File: src/rtl/ctrl_unit_if.sv
// rtl/ctrl_unit_if.sv - control/status and program-memory bus between ctrl_unit and the accumulator datapath
// Optional input-wait handshake present only when CTRL_IN_WAIT_EN is defined.
interface ctrl_unit_if #(
  parameter int ADDR_W = 8
);
  logic              run_cu;
  logic [7:0]        mem_cu;
  logic              zero_cu;
  logic              pos_cu;
  logic [ADDR_W-1:0] pc_cu;
  logic [1:0]        muxsel_cu;
  logic [7:0]        imm_cu;
  logic              accwr_cu;
  logic [2:0]        rfaddr_cu;
  logic              rfwr_cu;
  logic [2:0]        alusel_cu;
  logic [1:0]        shiftsel_cu;
  logic              outen_cu;
  logic              halt_cu;
`ifdef CTRL_IN_WAIT_EN
  logic              in_vld_cu;
  logic              in_ack_cu;

  modport master (
    input  run_cu, mem_cu, zero_cu, pos_cu, in_vld_cu,
    output pc_cu, muxsel_cu, imm_cu, accwr_cu, rfaddr_cu, rfwr_cu,
           alusel_cu, shiftsel_cu, outen_cu, halt_cu, in_ack_cu
  );

  modport slave (
    output run_cu, mem_cu, zero_cu, pos_cu, in_vld_cu,
    input  pc_cu, muxsel_cu, imm_cu, accwr_cu, rfaddr_cu, rfwr_cu,
           alusel_cu, shiftsel_cu, outen_cu, halt_cu, in_ack_cu
  );
`else
  modport master (
    input  run_cu, mem_cu, zero_cu, pos_cu,
    output pc_cu, muxsel_cu, imm_cu, accwr_cu, rfaddr_cu, rfwr_cu,
           alusel_cu, shiftsel_cu, outen_cu, halt_cu
  );

  modport slave (
    output run_cu, mem_cu, zero_cu, pos_cu,
    input  pc_cu, muxsel_cu, imm_cu, accwr_cu, rfaddr_cu, rfwr_cu,
           alusel_cu, shiftsel_cu, outen_cu, halt_cu
  );
`endif
endinterface

File: src/rtl/ctrl_unit.sv
// rtl/ctrl_unit.sv - multi-cycle fetch/operand/execute control unit for the 8-bit accumulator datapath
// Define CTRL_IN_WAIT_EN to make IN wait for in_vld_cu and acknowledge with in_ack_cu.
module ctrl_unit #(
  parameter int ADDR_W   = 8,
  parameter int RESET_PC = 0
) (
  input  logic        clk_cu,
  input  logic        rst_cu,
  ctrl_unit_if.master bus
);

  typedef enum logic [1:0] {
    S_FETCH   = 2'd0,
    S_OPERAND = 2'd1,
    S_EXEC    = 2'd2,
    S_HALT    = 2'd3
  } state_t;

  localparam logic [3:0] OP_NOP = 4'h0;
  localparam logic [3:0] OP_LDA = 4'h1;
  localparam logic [3:0] OP_STA = 4'h2;
  localparam logic [3:0] OP_LDI = 4'h3;
  localparam logic [3:0] OP_JMP = 4'h4;
  localparam logic [3:0] OP_JZ  = 4'h5;
  localparam logic [3:0] OP_JP  = 4'h6;
  localparam logic [3:0] OP_ADD = 4'h7;
  localparam logic [3:0] OP_SUB = 4'h8;
  localparam logic [3:0] OP_AND = 4'h9;
  localparam logic [3:0] OP_OR  = 4'hA;
  localparam logic [3:0] OP_NOT = 4'hB;
  localparam logic [3:0] OP_IDC = 4'hC;
  localparam logic [3:0] OP_SHF = 4'hD;
  localparam logic [3:0] OP_IN  = 4'hE;
  localparam logic [3:0] OP_SYS = 4'hF;

  localparam logic [ADDR_W-1:0] PC_RST = ADDR_W'(RESET_PC);
  localparam logic [ADDR_W-1:0] PC_ONE = ADDR_W'(1);

  state_t            state_q, state_d;
  logic [ADDR_W-1:0] pc_q, pc_d;
  logic [7:0]        ir_q, ir_d;
  logic [7:0]        opr_q, opr_d;

  logic [3:0]        opcode;
  logic [3:0]        fetch_op;
  logic [ADDR_W-1:0] jmp_tgt;
  logic              in_ready;
  logic              unused_ir3;

  logic [1:0]        muxsel;
  logic              accwr;
  logic              rfwr;
  logic [2:0]        alusel;
  logic [1:0]        shiftsel;
  logic              outen;
  logic              halt;
  logic              in_ack;

  assign opcode     = ir_q[7:4];
  assign fetch_op   = bus.mem_cu[7:4];
  assign jmp_tgt    = opr_q[ADDR_W-1:0];
  assign unused_ir3 = ir_q[3];

`ifdef CTRL_IN_WAIT_EN
  assign in_ready = bus.in_vld_cu;
`else
  assign in_ready = 1'b1;
`endif

  always_ff @(posedge clk_cu or negedge rst_cu) begin
    if (!rst_cu) begin
      state_q <= S_FETCH;
      pc_q    <= PC_RST;
      ir_q    <= 8'h00;
      opr_q   <= 8'h00;
    end else begin
      state_q <= state_d;
      pc_q    <= pc_d;
      ir_q    <= ir_d;
      opr_q   <= opr_d;
    end
  end

  always_comb begin
    state_d = state_q;
    pc_d    = pc_q;
    ir_d    = ir_q;
    opr_d   = opr_q;
    unique case (state_q)
      S_FETCH: begin
        if (bus.run_cu) begin
          ir_d = bus.mem_cu;
          pc_d = pc_q + PC_ONE;
          if (fetch_op == OP_LDI || fetch_op == OP_JMP ||
              fetch_op == OP_JZ  || fetch_op == OP_JP)
            state_d = S_OPERAND;
          else
            state_d = S_EXEC;
        end
      end
      S_OPERAND: begin
        opr_d   = bus.mem_cu;
        pc_d    = pc_q + PC_ONE;
        state_d = S_EXEC;
      end
      S_EXEC: begin
        state_d = S_FETCH;
        case (opcode)
          OP_JMP: pc_d = jmp_tgt;
          OP_JZ:  if (bus.zero_cu) pc_d = jmp_tgt;
          OP_JP:  if (bus.pos_cu)  pc_d = jmp_tgt;
          OP_IN:  if (!in_ready)   state_d = S_EXEC;
          OP_SYS: if (ir_q[0])     state_d = S_HALT;
          default: ;
        endcase
      end
      S_HALT: state_d = S_HALT;
      default: state_d = S_FETCH;
    endcase
  end

  // Controls are decoded only in EXEC so a reset clears them combinationally via state_q.
  always_comb begin
    muxsel   = 2'b00;
    accwr    = 1'b0;
    rfwr     = 1'b0;
    alusel   = 3'b000;
    shiftsel = 2'b00;
    outen    = 1'b0;
    in_ack   = 1'b0;
    halt     = (state_q == S_HALT);
    if (state_q == S_EXEC) begin
      case (opcode)
        OP_LDA: begin muxsel = 2'b01; accwr = 1'b1; end
        OP_STA: rfwr = 1'b1;
        OP_LDI: begin muxsel = 2'b11; accwr = 1'b1; end
        OP_ADD: begin alusel = 3'b001; accwr = 1'b1; end
        OP_SUB: begin alusel = 3'b010; accwr = 1'b1; end
        OP_AND: begin alusel = 3'b011; accwr = 1'b1; end
        OP_OR:  begin alusel = 3'b100; accwr = 1'b1; end
        OP_NOT: begin alusel = 3'b101; accwr = 1'b1; end
        OP_IDC: begin alusel = ir_q[0] ? 3'b111 : 3'b110; accwr = 1'b1; end
        OP_SHF: begin shiftsel = ir_q[1:0]; accwr = 1'b1; end
        OP_IN: begin
          muxsel = 2'b10;
          accwr  = in_ready;
          in_ack = in_ready;
        end
        OP_SYS: outen = ~ir_q[0];
        default: ;
      endcase
    end
  end

  assign bus.pc_cu       = pc_q;
  assign bus.imm_cu      = opr_q;
  assign bus.rfaddr_cu   = ir_q[2:0];
  assign bus.muxsel_cu   = muxsel;
  assign bus.accwr_cu    = accwr;
  assign bus.rfwr_cu     = rfwr;
  assign bus.alusel_cu   = alusel;
  assign bus.shiftsel_cu = shiftsel;
  assign bus.outen_cu    = outen;
  assign bus.halt_cu     = halt;
`ifdef CTRL_IN_WAIT_EN
  assign bus.in_ack_cu   = in_ack;
`else
  logic unused_in_ack;
  assign unused_in_ack = in_ack;
`endif

endmodule

File: src/flat_wrapper.sv
// flat-port wrapper written by rule: the top's interface ports become plain ports
module ctrl_unit_flat 
#(
  parameter int ADDR_W   = 8,
  parameter int RESET_PC = 0
)
  (clk_cu, rst_cu, bus_run_cu, bus_mem_cu, bus_zero_cu, bus_pos_cu, bus_pc_cu, bus_muxsel_cu, bus_imm_cu, bus_accwr_cu, bus_rfaddr_cu, bus_rfwr_cu, bus_alusel_cu, bus_shiftsel_cu, bus_outen_cu, bus_halt_cu);
  ctrl_unit_if #(.ADDR_W(ADDR_W)) bus_i ();
  input  logic clk_cu;
  input  logic rst_cu;
  input wire logic [$bits(bus_i.run_cu)-1:0] bus_run_cu;
  input wire logic [$bits(bus_i.mem_cu)-1:0] bus_mem_cu;
  input wire logic [$bits(bus_i.zero_cu)-1:0] bus_zero_cu;
  input wire logic [$bits(bus_i.pos_cu)-1:0] bus_pos_cu;
  output wire logic [$bits(bus_i.pc_cu)-1:0] bus_pc_cu;
  output wire logic [$bits(bus_i.muxsel_cu)-1:0] bus_muxsel_cu;
  output wire logic [$bits(bus_i.imm_cu)-1:0] bus_imm_cu;
  output wire logic [$bits(bus_i.accwr_cu)-1:0] bus_accwr_cu;
  output wire logic [$bits(bus_i.rfaddr_cu)-1:0] bus_rfaddr_cu;
  output wire logic [$bits(bus_i.rfwr_cu)-1:0] bus_rfwr_cu;
  output wire logic [$bits(bus_i.alusel_cu)-1:0] bus_alusel_cu;
  output wire logic [$bits(bus_i.shiftsel_cu)-1:0] bus_shiftsel_cu;
  output wire logic [$bits(bus_i.outen_cu)-1:0] bus_outen_cu;
  output wire logic [$bits(bus_i.halt_cu)-1:0] bus_halt_cu;
  assign bus_i.run_cu = bus_run_cu;
  assign bus_i.mem_cu = bus_mem_cu;
  assign bus_i.zero_cu = bus_zero_cu;
  assign bus_i.pos_cu = bus_pos_cu;
  assign bus_pc_cu = bus_i.pc_cu;
  assign bus_muxsel_cu = bus_i.muxsel_cu;
  assign bus_imm_cu = bus_i.imm_cu;
  assign bus_accwr_cu = bus_i.accwr_cu;
  assign bus_rfaddr_cu = bus_i.rfaddr_cu;
  assign bus_rfwr_cu = bus_i.rfwr_cu;
  assign bus_alusel_cu = bus_i.alusel_cu;
  assign bus_shiftsel_cu = bus_i.shiftsel_cu;
  assign bus_outen_cu = bus_i.outen_cu;
  assign bus_halt_cu = bus_i.halt_cu;
  ctrl_unit #(.ADDR_W(ADDR_W), .RESET_PC(RESET_PC)) u_core (.clk_cu(clk_cu), .rst_cu(rst_cu), .bus(bus_i));
endmodule
File: config.mk
export PLATFORM = ihp-sg13g2
export DESIGN_NAME = ctrl_unit_flat
export DESIGN_NICKNAME = d
export VERILOG_FILES = /design/src/rtl/ctrl_unit_if.sv /design/src/rtl/ctrl_unit.sv /design/src/flat_wrapper.sv
export SDC_FILE = /design/constraint.sdc
export NUM_CORES = 1
export LEC_CHECK = 0
export BUFFER_PORTS_ARGS = -buffer_cell sg13g2_buf_2
export CORE_MARGIN = 25
export CORE_UTILIZATION = 57
export CTS_CLUSTER_DIAMETER = 150
export DETAILED_ROUTE_END_ITERATION = 7
export GPL_TIMING_DRIVEN = 0
export PLACE_DENSITY = 0.86
export SLEW_MARGIN = 20
export SYNTH_ARGS = -nofsm -noshare
export SYNTH_HDL_FRONTEND = slang
export SYNTH_SLANG_ARGS = --single-unit
File: constraint.sdc
create_clock -name clk_cu -period 2.5 [get_ports clk_cu]
set_input_delay 0.125 -clock clk_cu [delete_from_list [all_inputs] [get_ports clk_cu]]
set_output_delay 0.125 -clock clk_cu [all_outputs]
set_load 0.005 [all_outputs]
-- Yosys cells after proc, flatten, opt, wreduce, memory -nomap -nowiden
Cells that the tools add are included.
- bits in registers: 26
- input port bits: 13
- output and inout port bits: 30
- word-level logic and storage cells: 63
- add/subtract/negate cells: 1
- eq/ne operators: 26
- mux-type cells: 23
- bitwise gates (word level): 1
- reductions and logical operators: 8
- operators with widths (cell ; number):
    $pmux W8 S3 ; 2
    $eq A4 B4 Y1 const B ; 8
    $eq A4 B3 Y1 const B ; 7
    $mux W8 ; 3
    $pmux W3 S6 ; 1
    $mux W2 ; 7
    $eq A4 B2 Y1 const B ; 3
    $reduce_or A10 Y1 ; 1
    $add A8 B1 Y8 const B ; 1
    $pmux W2 S4 ; 1
    $mux W1 ; 7
    $ne A3 B3 Y1 const B ; 2
    $pmux W2 S3 ; 1
    $reduce_and A5 Y1 ; 1
    $eq A2 B2 Y1 const B ; 2
    $eq A4 B1 Y1 const B ; 1
    $ne A4 B4 Y1 const B ; 1
    $logic_or A1 B1 Y1 ; 3
    $mux W3 ; 1
    $reduce_bool A3 Y1 ; 1
    $eq A2 B1 Y1 const B ; 1
    $logic_not A2 Y1 ; 1
    $ne A2 B2 Y1 const B ; 1
    $reduce_and A2 Y1 ; 1
    $not A1 Y1 ; 1

-- Logic depth before layout (Yosys ltp)
- depth after elaboration: 7
- depth in mapped cells: 5
- gate-level depth less buffers: 4

-- Worst setup path after synthesis
No wires, ideal clock.
- path type: register to register
- start point: register u_core.state_q[0]
- end point: register u_core.pc_q[1] (netlist: u_core.bus.pc_cu[1])
- setup time: 117 ps
- arrival time: 847 ps
- data required time: 2383 ps
- setup slack: 1536 ps
- cell stages (with the launch flop): 5
- cells stage by stage: dfrbpq_1 nand2b_2 nor3_2 a21o_2 a21o_1
- longest elaborated chain between the ends: 3
- ends and longest elaborated chain (item ; line ; text):
    start, declared ; ctrl_unit.sv:39 ; state_t state_q, state_d;
    start signal, assigned ; ctrl_unit.sv:77 ; state_q <= state_d;
    $eq A2 B2 Y1 (tied with other cells) ; ctrl_unit.sv:89 ; unique case (state_q)
    $ne A4 B4 Y1 (no line) (tied with other cells) ; -- ;
    $reduce_and A5 Y1 (no line) ; -- ;
    end signal, assigned ; ctrl_unit.sv:78 ; pc_q <= pc_d;
    end, declared ; ctrl_unit.sv:40 ; logic [ADDR_W-1:0] pc_q, pc_d;
Parallel ways exist; a longest one is shown, timed or not.
A chain may end at the register's enable or synchronous reset.

-- Worst setup path after layout
- start point: register u_core.state_q[1]
- end point: output port bus_shiftsel_cu[1]
- longest elaborated chain between the ends: 2
- ends and longest elaborated chain (item ; line ; text):
    $eq A2 B2 Y1 ; ctrl_unit.sv:132 ; if (state_q == S_EXEC) begin
    $mux W2 ; ctrl_unit.sv:132 ;
    end, declared ; flat_wrapper.sv:22 ; output wire logic [$bits(bus_i.shiftsel_cu)-1:0] bus_shiftsel_cu;
Every way passes these cells.

==> results.toml <==
[drt]
route.detailed.drc = 0
wl_metal4_um = 270
drtAntennaViolNets = 0
avgRoutedWirePerCell_um = 25.10
routed_wl_um = 5798
metal2_length_um = 3047
vias = 1425
drt_first_pass_iters = 4
wl_metal3_um = 2479
dr.first_iter.drc_count = 78
routed_via_density = 6.169

[finish]
syn_to_final_growth_pct = 20.91
fillers = 205
final_cell_mix = "buf_2, buf_1, dfrbpq_1, inv_1, nand2_1"
drive_gt1_frac = 0.2294
fin_nets = 243
final_util = 0.7387
mostFrequentLayoutCell = "buf_2"
antennaDiodeCount = 0

[sta]
drv_fanout = 0
maxSlewViolCount = 0
hold_viol_final = 0
period_needed_ps = 1465
setup_viol = 0
worst_pin_slew_ps = 329.2
finalCritPeriodShare = 0.5862
rsz0062_at_grt = "no"
slew_headroom = 0.8687
max_freq_mhz = 682.4
clock_skew_ps = 11.85
setup_tns_ps = 0
hold_slack_ps = 78.16

[critical_path]
cpPeakStageDelay_ps = 230
rrSetupSlack_ps = 1270
cp-start-kind = "flip-flop"
path_cells = "nor2b_2 -> buf_2 -> buf_1 -> nand3_1 -> nor4_1 -> buf_2"
critPathArrivalTime_ps = 1340
cp_slowest_cell = "dfrbpq_1"
rr_worst_depth = 5
critPathRequiredTime_ps = 2380
endpoint_kind = "output pin"
r2r-start = "u_core.state_q[0]$_DFFE_PN0P_"
crit_top_cell = "buf_2"
path_max_fanout = 8
worst-setup-path-type = "reg -> out"
worstReg2RegEnd = "u_core.bus.pc_cu[1]$_DFFE_PN0P_"

[clocking]
root_buffer = "buf_2"
clock_tree.buffer_depth = 2
cts_resized = 0
insertion_delay_ps = 210
cts_tree = "done"
postCtsSetupBuffers = 0
cts_hold_buf = 0
clk_pin_slew_ps = 80
htree_levels = 2
cts_sinks = 25
tritoncts.num_buffers = 5

[power_and_ir_drop]
power_density_mw_per_mm2 = 215.7
leakagePower_nw = 87.63
power_mw = 0.6882
peakVddDrop_uv = 9753

[floorplanning]
io_pins = 43
die_y_um = 118.0
num_rows = 17
start_util = 0.6109
core_mm2 = 0.004318
dieArea_mm2 = 0.01393
taps = 0
die_x_um = 118.0

[global_route]
grt_pass1_vias = 1436
grt_pass1_wl_um = 9352
grt-ovfl-total = 0
grt_max_degree = 9
grt_antenna_before_repair = 0
grt_usage = 0.05956

[yosys]
muxShareOfSynthArea = 0.06878
synthFlopType = "dfrbpq_1"
yosys.area_share.simple = 0.2304
synth_compound_area_frac = 0.1685
ys_ff_latch = 25
yosysSeqAreaShare = 0.4642
syn_area_mm2 = 0.002638
ys_types = 27
yosys_warnings = 1
syn_area_per_cell_um2 = 15.89
synth_comb_area_leader = "simple AND/OR/NAND/NOR gates"
syn_nets = 179
syn_inst = 166
synth-xor-area-share = 0.005502

[min_path]
min_from = "bus_mem_cu[3]"
hp-class = "in -> reg"
hold_path_end = "u_core.bus.imm_cu[3]$_DFFE_PN0P_"
holdPathStages = 3

[placed_design]
gp_congestion = 0.5309
io_buffers = 42
dp_hpwl_um = 4891

[status]
status = "finished, final reports clean"

[run]
cap_violations = 0
==> metal layers <==
| metal | vias to the layer above | part of all wire | track usage |
|---|---|---|---|
| Metal5 | - | 0 | 0 |
| Metal4 | 0 | 0.047 | 0.001343 |
| Metal3 | 56 | 0.43 | 0.08969 |
| Metal2 | 640 | 0.53 | 0.1551 |
| Metal1 | 729 | - | - |
==> worst max-delay path by stage <==
stage | from | endpoint | slack, ps | cells after the start
final | u_core.state_q[1]$_DFFE_PN0P_ | bus_shiftsel_cu[1] | 1030 | 6
after global routing | u_core.state_q[0]$_DFFE_PN0P_ | bus_shiftsel_cu[1] | 830 | 6
after floorplan | u_core.state_q[0]$_DFFE_PN0P_ | u_core.bus.pc_cu[1]$_DFFE_PN0P_ | 1540 | 4
after global placement | u_core.bus.pc_cu[0]$_DFFE_PN0P_ | u_core.bus.pc_cu[6]$_DFFE_PN0P_ | 1370 | 4
after CTS | u_core.state_q[1]$_DFFE_PN0P_ | bus_shiftsel_cu[0] | 1010 | 6
after detailed placement | u_core.state_q[1]$_DFFE_PN0P_ | bus_shiftsel_cu[1] | 1270 | 6
==> final cells by class <==
| cell class | instances | area, um2 | share of cell area |
|---|---|---|---|
| clock inverter | 3 | 16.33 | 0.005119 |
| multi-input combinational | 115 | 1248 | 0.3914 |
| clock buffer | 5 | 45.36 | 0.01422 |
| sequential | 25 | 1225 | 0.3840 |
| buffer | 12 | 88.91 | 0.02787 |
| inverter | 14 | 76.20 | 0.02389 |
| timing repair buffer | 57 | 489.9 | 0.1536 |
==> logic make-up (layout without fill, tap and decap cells) <==
group | count (synthesis) | after routing
AO/OA/AOI/OAI | 39 | 39
AND/OR/NAND/NOR | 65 | 65
multiplexers | 10 | 10
buffers and inverters | 26 | 91
XOR/XNOR | 1 | 1
flip-flops | 25 | 25
==> critical path, delay by kind of cell, from the launching register on <==
family                 cells  cell delay (ps)
AND/OR/NAND/NOR            3              490
flip-flops                 1              230
buffers and inverters      3              400
==> power by group <==
group | total, mW | switching [mW] | internal [mW]
clock network | 0.129 | 0.0847 | 0.0438
logic | 0.0433 | 0.0253 | 0.0180
registers | 0.516 | 0.00333 | 0.513
==> flip-flops by register name, indices dropped and copies added (netlist names) <==
register	cells
u_core.bus.imm_cu	8
u_core.bus.pc_cu	8
u_core.ir_q	7
u_core.state_q	2
==> synthesized netlist by cell type (all sizes together) (3+ instances only) <==
cell type  count  area [um2]
nor2b          8       76.20
nor4           7       76.20
nor2          10       72.58
buf           12       88.91
a221oi         7       101.6
o21ai         13       117.9
nand4          3       32.66
nand2b         3       32.66
inv           14       76.20
a21o          13       166.9
nand2         15       108.9
dfrbpq        25        1225
and3           3       38.10
mux2          10       181.4
nand3          7       63.50
a21oi          4       36.29
nor3           4       50.80
==> through the flow <==
step	cell area (um2)	setup slack, ps	instances
final	3190	1035	231
after global routing	3190	831.7	231
after CTS	3190	1014	231
after detailed placement	3128	1273	223
after global placement	3019	1366	208
after floorplan	2638	1536	166
Power figures use the tool's default switching activity.
